--- src/rtl/pc_sequencer.sv ---
// pc_sequencer: PC register and next-PC sequencing with stall hold, syscall HALT/resume and perf counters; PC_IRQ_EN adds irq/eret/epc.
module pc_sequencer #(
    parameter int ADDR_BITS = 32,
    parameter logic [ADDR_BITS-1:0] RESET_PC = '0
`ifdef PC_IRQ_EN
    ,
    parameter logic [ADDR_BITS-1:0] IRQ_VECTOR = ADDR_BITS'(32'h0000_0800)
`endif
) (
    input  logic                 clk,
    input  logic                 rst,
    input  logic                 stall,
    input  logic                 halt,
    input  logic                 go,
`ifdef PC_IRQ_EN
    input  logic                 irq,
    input  logic                 eret,
    output logic [ADDR_BITS-1:0] epc,
`endif
    input  logic                 Jmp,
    input  logic                 Jr,
    input  logic                 pcsel,
    input  logic [15:0]          imm_16,
    input  logic [25:0]          imm_26,
    input  logic [ADDR_BITS-1:0] regfile_out1,
    output logic [ADDR_BITS-1:0] pc,
    output logic [ADDR_BITS-1:0] pc_plus4,
    output logic                 halted,
    output logic [31:0]          cycle_cnt,
    output logic [31:0]          redirect_cnt
);
    typedef enum logic [1:0] {RUN, STALL, HALT} state_t;
    state_t state;
    logic [ADDR_BITS-1:0] jmp_target, br_target, next_pc;
    logic redirect;
`ifdef PC_IRQ_EN
    logic ie;
`endif
    assign pc_plus4   = pc + ADDR_BITS'(4);
    assign jmp_target = {pc_plus4[ADDR_BITS-1:28], imm_26, 2'b00};
    assign br_target  = pc_plus4 + ({{(ADDR_BITS-16){imm_16[15]}}, imm_16} << 2);
    assign next_pc    = Jr ? regfile_out1 : Jmp ? jmp_target : pcsel ? br_target : pc_plus4;
    assign redirect   = Jr | Jmp | pcsel;
    // STALL evaluates exactly like RUN once stall drops; HALT ignores everything but go
    always_ff @(posedge clk) begin
        if (rst) begin
            pc           <= RESET_PC;
            state        <= RUN;
            halted       <= 1'b0;
            cycle_cnt    <= '0;
            redirect_cnt <= '0;
`ifdef PC_IRQ_EN
            ie           <= 1'b1;
            epc          <= '0;
`endif
        end else begin
            if (state != HALT)
                cycle_cnt <= cycle_cnt + 32'd1;
            if (state == HALT) begin
                if (go) begin
                    pc     <= pc_plus4;
                    state  <= RUN;
                    halted <= 1'b0;
                end
            end else if (stall) begin
                state <= STALL;
            end
`ifdef PC_IRQ_EN
            else if (irq && ie) begin
                epc          <= next_pc;
                pc           <= IRQ_VECTOR;
                ie           <= 1'b0;
                state        <= RUN;
                redirect_cnt <= redirect_cnt + 32'd1;
            end else if (eret) begin
                pc           <= epc;
                ie           <= 1'b1;
                state        <= RUN;
                redirect_cnt <= redirect_cnt + 32'd1;
            end
`endif
            else if (halt) begin
                state  <= HALT;
                halted <= 1'b1;
            end else begin
                pc    <= next_pc;
                state <= RUN;
                if (redirect)
                    redirect_cnt <= redirect_cnt + 32'd1;
            end
        end
    end
endmodule
--- config.mk ---
export PLATFORM = asap7
export DESIGN_NAME = pc_sequencer
export DESIGN_NICKNAME = d
export VERILOG_FILES = /design/src/rtl/pc_sequencer.sv
export SDC_FILE = /design/constraint.sdc
export NUM_CORES = 1
export LEC_CHECK = 0
export BUFFER_PORTS_ARGS = -buffer_cell BUFx2_ASAP7_75t_R
export CAP_MARGIN = 10
export CORE_UTILIZATION = 50
export CORNER = BC
export DETAILED_ROUTE_END_ITERATION = 7
export GPL_ROUTABILITY_DRIVEN = 0
export PLACE_DENSITY = 0.75
export SETUP_SLACK_MARGIN = 2.0
export SLEW_MARGIN = 20
export SYNTH_ARGS = -nofsm -noshare
export SYNTH_HDL_FRONTEND = slang
export SYNTH_SLANG_ARGS = --single-unit
--- constraint.sdc ---
# times in ps, capacitances in fF
create_clock -name clk -period 1370 [get_ports clk]
set_input_delay 274 -clock clk [delete_from_list [all_inputs] [get_ports clk]]
set_output_delay 274 -clock clk [all_outputs]
set_load 5 [all_outputs]
### After elaboration in Yosys (flattened, before gate mapping)

Cells that the tools add are included.
Widths: inputs -> output; s select.

* add/subtract/negate cells: 4
* equality and inequality tests: 5
* mux-type cells: 15
* bitwise gates (word level): 5
* reductions and logical operators: 4

Operator list (count)
* $mux 32: 7
* $add 32x1->32 const B: 2
* $add 32x3->32 const B: 1
* $add 32x32->32: 1
* $mux 2: 4
* $reduce_and 3->1: 2
* $mux 1: 4
* $ne 2x1->1 const B: 2
* $ne 2x2->1 const B: 2
* $reduce_and 4->1: 1
* $not 1->1: 3
* $eq 2x2->1 const B: 1
* $or 1x1->1: 2
* $reduce_bool 2->1: 1

* register bits: 99
* input bits: 82
* output and inout bits: 129
* logic and storage cells: 38

### Logic depth before layout (Yosys ltp)

Gate-level depths: netlist (run 1).

* depth after elaboration: 8
* depth in mapped cells: 16

### Worst setup path before layout (run 1)

No wires, ideal clock.

* kind: input -> register
* start point: input Jmp
* end point: register redirect_cnt[30]
* library setup time: 15.0 ps
* arrival time: 621.5 ps
* setup slack: 733.5 ps
* stages: 14
* buffers on the path: 2
* cells stage by stage: BUFx3 > NOR2x1 > AND2x2 > OR3x1 > BUFx3 > OR3x1 > OR3x1 > OR2x2 > OR5x1 > OR4x1 > OR3x1 > OR3x1 > XNOR2x2 > AND2x2

* cells in the longest elaborated chain, start to end: 3

Ends and longest elaborated chain
* from (decl): line 20 `input logic Jmp,`
* $or 1x1->1 (2 in series): line 43 `assign redirect = Jr | Jmp | pcsel;`
* $reduce_and 4->1 (no line)
* to (signal assigned): line 89 `redirect_cnt <= redirect_cnt + 32'd1;`
* to (decl): line 30 `output logic [31:0] redirect_cnt`

Every way passes these cells.
A chain may end at the register's enable or synchronous reset.

### Worst setup path in the final report (run 1)

* start point: register pc[2]
* end point: output pc_plus4[31]

* cells in the longest elaborated chain, start to end: 1

Ends and longest elaborated chain
* from (decl): line 26 `output logic [ADDR_BITS-1:0] pc,`
* from (signal assigned): line 61 `pc <= pc_plus4;`
* from (signal assigned): line 86 `pc <= next_pc;`
* $add 32x3->32: line 39 `assign pc_plus4 = pc + ADDR_BITS'(4);`
* to (decl): line 27 `output logic [ADDR_BITS-1:0] pc_plus4,`

Every way passes these cells.

==> summary.txt, run 1 <==
Die
  – Die area: 323 sq um
  – Chip Height: 18.0 um
  – Starting Density: 0.511
  – Rows: 58
  – Die width: 18.0 um
  – IO Pins: 211
  – Core ar.: 249 sq um

Drt
  – M4 WL: 473 um
  – Drt pass-1 iters: 4
  – Post-Route WL: 3340 um
  – M3 wire length: 1530 um
  – Antenna-violating nets left: 0
  – Wire length on M2: 1240 um
  – Via density: 7.93
  – Total number of vias: 11000
  – First DRT Iteration DRCs: 319
  – DR WL/cell: 2.41 um
  – DRC viols: 0
  – Highest routed metal layer: M5

Clocking
  – Skew-Pair Late Insertion Delay: 53 ps
  – Hold Buf Count CTS: 0
  – CTS clk-pin slew, worst paths: 26 ps
  – Resized Gates After CTS: 0
  – Htree depth: 3
  – CTS Root Cell: BUFx4
  – Post CTS Setup Buffer Count: 0
  – CTS Sinks: 99
  – CTS tree: done
  – Max clock buf depth: 2
  – CTS Buf Count: 9

STA
  – Final Hold Viols: 0
  – Worst hold slack: 47.2 ps
  – Worst slew margin: 0.514
  – Worst clock skew: 4.19 ps
  – Worst Max-Slew Pin Slew: 156 ps
  – Tcrit/Tclk final: 0.524
  – # setup viols final: 0
  – Fmax: 1390 MHz
  – Slew Limit Fails: 0
  – Final setup TNS: 0 ps
  – RSZ-0062 raised after global routing: no
  – Post-route minimum period: 719 ps

Power and ir drop
  – Clock share of power: 0.258
  – Power per Cell Area: 1990 nW/um^2
  – Switching portion of total power: 0.373
  – Total power: 288 uW
  – Psw: 107 uW
  – Comb power frac: 0.336
  – Int Pwr: 180 uW
  – Leakage: 95.2 nW
  – Part of the power in registers: 0.406
  – Peak supply drop: 0.000799 V

Placed design
  – Post-detail-place hpwl: 2550 um
  – PortBufs: 210

Synth
  – Prevailing post-synth register cell: DFFHQNx1
  – Synth top area share: 0.227
  – Mapped Nets: 1196
  – YS warnings: 1
  – Synth async-reset ratio: 0
  – Mapped Cells: 1112
  – Synth area leaders: DFFHQNx1 23%, XNOR2x2 9.3%, AO21x1 6.2%, OR3x1 4.9%, INVx1 4.9%
  – Adder-cell share of the synthesized area: 0.00938
  – Compound-Gate Fraction of Synth Area: 0.270
  – Simple-Gate Fraction of Synth Area: 0.298
  – Synthesis-stage register bit count: 99
  – Sequential cell area fraction in the yosys report: 0.227
  – Distinct cells, synth: 42
  – Xor and xnor area share after synthesis: 0.105
  – Netlist Area Pre-Place: 127 sq um
  – Largest family of logic cells by synthesized area: simple AND/OR/NAND/NOR gates
  – Syn_area_per_cell: 0.115 sq um
  – Area leader, netlist: DFFHQNx1

Global route
  – Total track usage: 0.121
  – Vias in the first global route: 9910
  – First-pass GRT wire length: 5100 um
  – Pin count of the biggest net entering global routing: 63
  – Gr ovfl total: 0

Hold path
  – HP Class: register to register

Cells and area
  – Utilization after layout: 0.578
  – Ant diodes: 0
  – # nets final: 1351
  – Area delta synth->final: 13.3%
  – Share of cells above drive strength 1: 0.401

Setup path
  – Crit path launch type: register
  – Setup Crit Path Kind: register to output port
  – WP data required: 1096 ps
  – CP Data Arrival Time: 445 ps
  – Worst Path Max Fanout: 14
  – CP Capture Type: output port

Flow run
  – MaxCap Viol Count: 0

Run status
  – Status: complete, no violations
-- cells in the final DEF, fill, tap and decap left out, types with 5 or more instances in the layout --
master / instances
NOR3x1: 11
XNOR2x2: 74
INVx1: 142
DFFHQNx1: 99
AND2x2: 61
OR3x1: 72
AND5x1: 5
AND4x1: 22
XOR2x2: 5
AO22x1: 8
OAI21x1: 30
OA21x2: 52
OA211x2: 29
AOI211x1: 13
OR2x2: 34
AOI21x1: 23
BUFx2: 210
AO21x1: 90
OR5x1: 14
BUFx4: 9
AO32x1: 18
OR4x1: 28
OA31x2: 6
NOR2x1: 28
AND3x1: 68
NAND2x1: 63
MAJx2: 6
AO221x1: 12
-- synth_stat cells (3+ instances only) --
master / count
AND4x1: 22
NOR2x1: 28
XNOR2x2: 74
OA222x2: 3
XNOR2x1: 4
OR5x1: 14
OA21x2: 52
NOR3x1: 11
OR3x1: 72
INVx1: 143
AOI211x1: 13
AO22x1: 8
AOI221x1: 3
NAND2x1: 63
OA31x2: 6
XOR2x2: 5
AND5x1: 5
DFFHQNx1: 99
BUFx2: 64
AND2x2: 61
OAI21x1: 30
OR4x1: 28
BUFx3: 5
AO32x1: 18
AO211x2: 3
AOI21x1: 23
OA211x2: 29
OR2x2: 34
AND3x1: 68
AO221x1: 12
OAI22x1: 3
MAJx2: 6
AO21x1: 90
-- power groups by stage --
| stage | registers [mW] | clock network [mW] | logic [mW] |
|---|---|---|---|
| 6_report | 0.117 | 0.0743 | 0.0967 |
| 3_3_place_gp | 0.121 | 0 | 0.0952 |
| 4_1_cts | 0.117 | 0.0745 | 0.0964 |
| 5_1_grt | 0.117 | 0.0779 | 0.100 |
| 2_1_floorplan | 0.119 | 0 | 0.0813 |
| 3_5_place_dp | 0.121 | 0 | 0.0961 |
-- layout make-up --
cell class                      instances  area, sq um
Clock buffer                            9        0.919
Clock inverter                          7         1.98
Fill cell                            1424          105
Inverter                              146         6.46
Multi-Input combinational cell        798         87.0
Sequential cell                        99         28.9
Tap cell                              116         3.38
Timing Repair Buffer                  213         15.7
-- logic make-up after synthesis --
family,count (synthesis)
buffers and inverters,215
flip-flops,99
XOR/XNOR,83
AO/OA/AOI/OAI,298
adder cells (fa/ha/maj),8
AND/OR/NAND/NOR,409
-- final timing paths --
path	from	to	slack, ps	cells past startpoint
worst min-delay path	halted	halted	47	2
worst max-delay path	pc[2]	pc_plus4[31]	651	9
worst max register to register	pc[2]	pc[27]	897	12
worst min register to register	halted	halted	47	2
-- per-layer routing --
metal | GRT usage | vias up
M5 | 0.0252 | 0
M2 | 0.290 | 5890
M3 | 0.232 | 809
M4 | 0.0451 | 127
M7 | 0 | -
M6 | 0 | 0
M1 | - | 4182
-- flip-flops by register name (all words and copies together) (netlist names) --
name and flops:
pc 32, cycle_cnt 32, halted 1, state 2, redirect_cnt 32
-- metrics by stage --
step / worst slack, ps / area, sq um / cells
finish: 651 / 144 / 1388
global route: 640 / 144 / 1388
CTS: 656 / 144 / 1388
detailed placement: 642 / 141 / 1372
global placement: 649 / 141 / 1370
floorplan: 733 / 127 / 1112
-- critical path: stages, from the launching register on --
cell      delay, ps
DFFHQNx1         65
OR4x1            72
OR3x1            47
OR4x1            47
OR4x1            45
OR3x1            29
OR2x2            21
NOR2x1            8
XNOR2x2          27
BUFx2            20
Note: power is estimated with default switching activity, not from simulation.
==> run 2, diff against run 1 <==
--- a/config.mk
+++ b/config.mk
@@ -5,13 +5,14 @@
 export SDC_FILE = /design/constraint.sdc
 export NUM_CORES = 1
 export LEC_CHECK = 0
+export ABC_AREA = 1
 export BUFFER_PORTS_ARGS = -buffer_cell BUFx2_ASAP7_75t_R
 export CAP_MARGIN = 10
 export CORE_UTILIZATION = 50
 export CORNER = BC
 export DETAILED_ROUTE_END_ITERATION = 7
 export GPL_ROUTABILITY_DRIVEN = 0
-export PLACE_DENSITY = 0.75
+export PLACE_DENSITY = 0.77
 export SETUP_SLACK_MARGIN = 2.0
 export SLEW_MARGIN = 20
 export SYNTH_ARGS = -nofsm -noshare
==> constraint.sdc (replaced) <==
# times in ps, capacitances in fF
create_clock -name clk -period 585 [get_ports clk]
set_input_delay 117 -clock clk [delete_from_list [all_inputs] [get_ports clk]]
set_output_delay 117 -clock clk [all_outputs]
set_load 5 [all_outputs]
==> run 2 against run 1 <==
  * Power grew to 2.6 times the previous value
  * Final cell count grew 15%
  * Synthesized cell count grew 16%
  * Design area grew 11%
  * Via count grew 5.9%
  * Clock skew grew 0.23 ps
  * Clock power grew to 2.6 times the previous value
  * Wire length grew 5.9%
  * Setup slack lost 520 ps
  * Register-to-register slack lost 750 ps
  * Sequential power grew 130%
==> summary.txt, run 2 <==
Run status
  – Status: complete, no violations

Power and ir drop
  – Comb power frac: 0.381
  – Peak supply drop: 0.00206 V
  – Leakage: 102 nW
  – Switching portion of total power: 0.379
  – Clock share of power: 0.256
  – Power per Cell Area: 4730 nW/um^2
  – Total power: 754 uW
  – Part of the power in registers: 0.363
  – Psw: 286 uW
  – Int Pwr: 468 uW

Clocking
  – Post CTS Setup Buffer Count: 0
  – Skew-Pair Late Insertion Delay: 52 ps
  – CTS Sinks: 99
  – Resized Gates After CTS: 0
  – Max clock buf depth: 2
  – CTS Buf Count: 9
  – CTS Root Cell: BUFx4
  – CTS clk-pin slew, worst paths: 24 ps
  – CTS tree: done
  – Hold Buf Count CTS: 0
  – Htree depth: 3

Setup path
  – CP Data Arrival Time: 339 ps
  – Buffers & Inverters on Critical Path: 3
  – Crit path launch type: register
  – Crit path max-delay family: simple AND/OR/NAND/NOR gates
  – Crit path max-delay cell type: DFFHQNx1
  – CP Capture Type: output port
  – CP peak stage delay: 67 ps
  – WP data required: 468 ps
  – Worst-path cell chain: NOR2x2 > NAND2x2 > NOR2x2 > NAND3x2 > NOR2x1 > INVx1 > NAND2x1 > INVx1 > BUFx2
  – Setup Crit Path Kind: register to output port
  – Worst Path Max Fanout: 8

Synth
  – Netlist Area Pre-Place: 141 sq um
  – Synth top area share: 0.205
  – Syn_area_per_cell: 0.109 sq um
  – Synth async-reset ratio: 0
  – YS warnings: 1
  – Area leader, netlist: DFFHQNx1
  – Top-count cell post-synth: INVx1
  – Distinct cells, synth: 44
  – Synthesis-stage register bit count: 99
  – Commonest cells post-synth: 210 x INVx1, 137 x NAND2x1, 134 x NOR2x1
  – Prevailing post-synth register cell: DFFHQNx1
  – Synth area leaders: DFFHQNx1 20%, NAND2x1 8.5%, AOI21x1 8.4%, NOR2x1 8.3%, INVx1 6.5%
  – Mapped Cells: 1291
  – Mapped Nets: 1375
  – Sequential cell area fraction in the yosys report: 0.205

STA
  – Final Hold Viols: 0
  – Fmax: 2190 MHz
  – Worst Slack Setup Final: 129 ps
  – Worst clock skew: 4.41 ps
  – Final setup TNS: 0 ps
  – # setup viols final: 0
  – Tcrit/Tclk final: 0.780
  – Post-route minimum period: 456 ps
  – RSZ-0062 raised after global routing: no
  – Worst slew margin: 0.338
  – Worst Max-Slew Pin Slew: 212 ps
  – Slew Limit Fails: 0

Global route
  – Vias in the first global route: 10700
  – First-pass GRT wire length: 5400 um
  – Gr ovfl total: 0
  – Pin count of the biggest net entering global routing: 42
  – Total track usage: 0.121

Hold path
  – HP Class: register to register

Placed design
  – Post-detail-place hpwl: 2980 um
  – Setup Slack @ Placement: 142 ps
  – Dpl cell area: 157 sq um
  – Placed cells: 1583
  – PortBufs: 210

Cells and area
  – Area delta synth->final: 13.1%
  – # nets final: 1556
  – Ant diodes: 0
  – Design area: 160 sq um
  – Most frequent cells in the layout: 210 x INVx1, 210 x BUFx2, 137 x NAND2x1
  – Share of cells above drive strength 1: 0.331
  – Top flop regs: cycle_cnt (32), pc (32), redirect_cnt (32)
  – Non-filler cells, final: 1599

Flow run
  – MaxCap Viol Count: 0

Drt
  – First DRT Iteration DRCs: 190
  – Total number of vias: 11700
  – Via density: 7.29
  – DR WL/cell: 2.21 um
  – Drt pass-1 iters: 3
  – Post-Route WL: 3540 um
  – DRC viols: 0
  – Antenna-violating nets left: 0

Die
  – Die width: 18.8 um
  – Chip Height: 18.8 um
  – Die area: 353 sq um
  – Starting Density: 0.512
  – Core ar.: 276 sq um
  – Rows: 61
  – IO Pins: 211
-- run 2: changes by cell type after synthesis, sizes merged, moves of 32 or more --
cell   before  now
OAI21      30   78
NAND2      63  157
AOI21      23  101
NOR2       28  153
OR2        34    2
XOR2        5   43
OR3        73    0
INV       146  221
XNOR2      78    7
OA21       52   89
-- run 2: final timing paths --
check	startpoint	end	slack (ps)	cells after the start
hold reg to reg	redirect_cnt[2]	redirect_cnt[2]	37	1
hold / removal	redirect_cnt[2]	redirect_cnt[2]	37	1
setup reg to reg	state[0]	pc[30]	150	13
setup / recovery	pc[2]	pc_plus4[26]	129	9
-- run 2: routing by layer --
metal | global-route usage | up-vias | wire, um
M1 | - | 4533 | -
M2 | 0.288 | 6153 | 1240
M3 | 0.242 | 839 | 1680
M4 | 0.0297 | 132 | 493
M5 | 0.0287 | 0 | 119
M6 | 0 | 0 | 0
M7 | 0 | - | 0
-- run 2: kinds of logic after synthesis --
family / synth area share
simple gates: 0.328
flops: 0.205
buf+inv: 0.0945
compound gates: 0.311
fa+ha+maj: 0.00382
xor+xnor: 0.0576
-- run 2: area by class of cell --
class | count | area [sq um]
Clock buffer | 11 | 1.79
Multi-Input combinational cell | 925 | 98.9
Timing Repair Buffer | 216 | 15.8
Fill cell | 1520 | 116
Inverter | 221 | 9.87
Clock inverter | 5 | 0.773
Tap cell | 122 | 3.56
Sequential cell | 99 | 28.9
-- run 2: stage by stage --
step | utilization | hold slack (ps)
floorplan | - | 35.1
finish | 0.579 | 36.8
global route | 0.579 | 38.8
detailed placement | 0.569 | 36.4
CTS | 0.579 | 37.0
global placement | 0.569 | 35.9
-- run 2: power by group through the flow --
stage          logic (mW)  registers, mW  clock network [mW]
2_1_floorplan       0.238          0.282                   0
3_3_place_gp        0.284          0.284                   0
3_5_place_dp        0.286          0.284                   0
4_1_cts             0.286          0.274               0.194
5_1_grt             0.297          0.275               0.202
6_report            0.287          0.274               0.193
-- run 2: worst register-to-register path: stages, from the launching register on --
cell and delay, ps:
DFFHQNx1 37, INVx1 9, NOR2x1 36, INVx1 17, BUFx3 32, AND3x1 45
INVx1 33, AND2x2 63, INVx1 48, BUFx3 41, OA21x2 27, OA21x2 17
OAI21x1 9, AOI21x1 11
==> run 3, diff against run 2 <==
--- a/config.mk
+++ b/config.mk
@@ -12,7 +12,7 @@
 export CORNER = BC
 export DETAILED_ROUTE_END_ITERATION = 7
 export GPL_ROUTABILITY_DRIVEN = 0
-export PLACE_DENSITY = 0.77
+export PLACE_DENSITY = 0.74
 export SETUP_SLACK_MARGIN = 2.0
 export SLEW_MARGIN = 20
 export SYNTH_ARGS = -nofsm -noshare
==> constraint.sdc (replaced) <==
# times in ps, capacitances in fF
create_clock -name clk -period 455 [get_ports clk]
set_input_delay 91 -clock clk [delete_from_list [all_inputs] [get_ports clk]]
set_output_delay 91 -clock clk [all_outputs]
set_load 5 [all_outputs]
==> run 3 against run 2 <==
  * Sequential share of layout area down 0.12 points
  * Power up 27%
  * Global-route usage up 0.12 points
  * Non-clock buffer count up 8
  * Critical path type unchanged
  * Critical endpoint unchanged
  * Largest cell class unchanged
==> summary.txt, run 3 (same netlist as run 2, synthesis figures left out) <==
Power and ir drop
  – Part of the power in registers: 0.369
  – Switching portion of total power: 0.395
  – Psw: 377 uW
  – Clock share of power: 0.242
  – Power per Cell Area: 5950 nW/um^2
  – Int Pwr: 579 uW
  – Total power: 956 uW
  – Peak supply drop: 0.00182 V
  – Comb power frac: 0.389
  – Leakage: 103 nW

Flow run
  – MaxCap Viol Count: 0

STA
  – Final Hold Viols: 0
  – Slew Limit Fails: 0
  – Final setup TNS: 0 ps
  – RSZ-0062 raised after global routing: no
  – Worst slew margin: 0.507
  – # setup viols final: 0
  – Worst Slack Setup Final: 24.6 ps
  – Post-route minimum period: 430 ps
  – Tcrit/Tclk final: 0.946
  – Worst Max-Slew Pin Slew: 158 ps
  – Fmax: 2320 MHz
  – Worst clock skew: 5.28 ps

Drt
  – DRC viols: 0
  – DR WL/cell: 2.22 um
  – Drt pass-1 iters: 6
  – Post-Route WL: 3570 um
  – First DRT Iteration DRCs: 165
  – Antenna-violating nets left: 0
  – Via density: 7.28
  – Total number of vias: 11700

Setup path
  – Crit path launch type: register
  – CP Data Arrival Time: 339 ps
  – Setup Crit Path Kind: register to output port
  – WP data required: 364 ps
  – CP Capture Type: output port
  – Worst Path Max Fanout: 8

Placed design
  – PortBufs: 210
  – Dpl cell area: 158 sq um
  – Post-detail-place hpwl: 2920 um
  – Setup Slack @ Placement: 72.6 ps

Die
  – IO Pins: 211
  – Chip Height: 18.8 um
  – Core ar.: 276 sq um
  – Die width: 18.8 um
  – Rows: 61
  – Starting Density: 0.512
  – Die area: 353 sq um

Cells and area
  – # nets final: 1564
  – Area delta synth->final: 13.9%
  – Share of cells above drive strength 1: 0.335
  – # fillers: 1569
  – Top flop regs: cycle_cnt (32), pc (32), redirect_cnt (32)
  – Ant diodes: 0
  – Area of the multi-input gates: 98.9 sq um
  – Most frequent cells in the layout: 210 x INVx1, 210 x BUFx2, 137 x NAND2x1
  – FF+latch area: 28.9 sq um
  – Design area: 161 sq um

Global route
  – First-pass GRT wire length: 5450 um
  – Vias in the first global route: 10800
  – Pin count of the biggest net entering global routing: 33
  – Total track usage: 0.122
  – Gr ovfl total: 0

Clocking
  – Post CTS Setup Buffer Count: 0
  – CTS tree: done
  – Resized Gates After CTS: 0
  – Max clock buf depth: 2
  – CTS Root Cell: BUFx4
  – CTS Buf Count: 9
  – CTS clk-pin slew, worst paths: 25 ps
  – Hold Buf Count CTS: 0
  – CTS Sinks: 99
  – Skew-Pair Late Insertion Delay: 53 ps
  – Htree depth: 3

Run status
  – Status: complete, no violations

Hold path
  – HP Class: register to register
## run 3: cell types whose count changed in the layout (fill, tap and decap cells not counted), sizes merged
| cell | change |
|---|---|
| BUF | +7 |
| CKINVDC | +3 |
| INV | -2 |
## run 3: path summary, 6_finish.rpt
kind	from	end	slack (ps)	cells past startpoint
min reg2reg	redirect_cnt[2]	redirect_cnt[2]	37	1
max	pc[2]	pc_plus4[26]	25	9
min	redirect_cnt[2]	redirect_cnt[2]	37	1
max reg2reg	pc[2]	pc[27]	61	17
## run 3: worst max-delay path, stage by stage, from the launching register on
cell	delay, ps
DFFHQNx1	68
NOR2x2	34
NAND2x2	35
NOR2x2	24
NAND3x2	33
NOR2x1	18
INVx1	16
NAND2x1	11
INVx1	17
BUFx2	24
## run 3: layer usage
metal,wire (um),part of all wire,up-vias,GRT usage
M6,0,0,0,0
M2,1330,0.37,6210,0.298
M5,124,0.035,0,0.0279
M4,449,0.13,143,0.0260
M1,-,-,4550,-
M3,1670,0.47,793,0.243
M7,0,0,-,0
## run 3: cell type report
type / count / share of cell area
clock inverter: 6 / 0.00962
inverter: 221 / 0.0615
clock buffer: 10 / 0.00844
multi-input combinational: 925 / 0.616
timing repair buffer: 224 / 0.103
sequential: 99 / 0.180
tap: 122 / 0.0222
## run 3: per-stage QoR
| stage | cells | util | hold slack, ps |
|---|---|---|---|
| after floorplan | 1291 | - | 35.1 |
| after global placement | 1591 | 0.572 | 35.9 |
| after detailed placement | 1591 | 0.572 | 36.4 |
| after CTS | 1607 | 0.582 | 37.0 |
| after global routing | 1607 | 0.582 | 39.2 |
| final | 1607 | 0.582 | 37.1 |
## run 3: power groups by stage
stage	logic [mW]	registers, mW	clock network, mW
floorplan	0.306	0.362	0
global placement	0.368	0.366	0
detailed placement	0.369	0.366	0
CTS	0.371	0.353	0.232
global route	0.386	0.354	0.240
finish	0.372	0.353	0.232
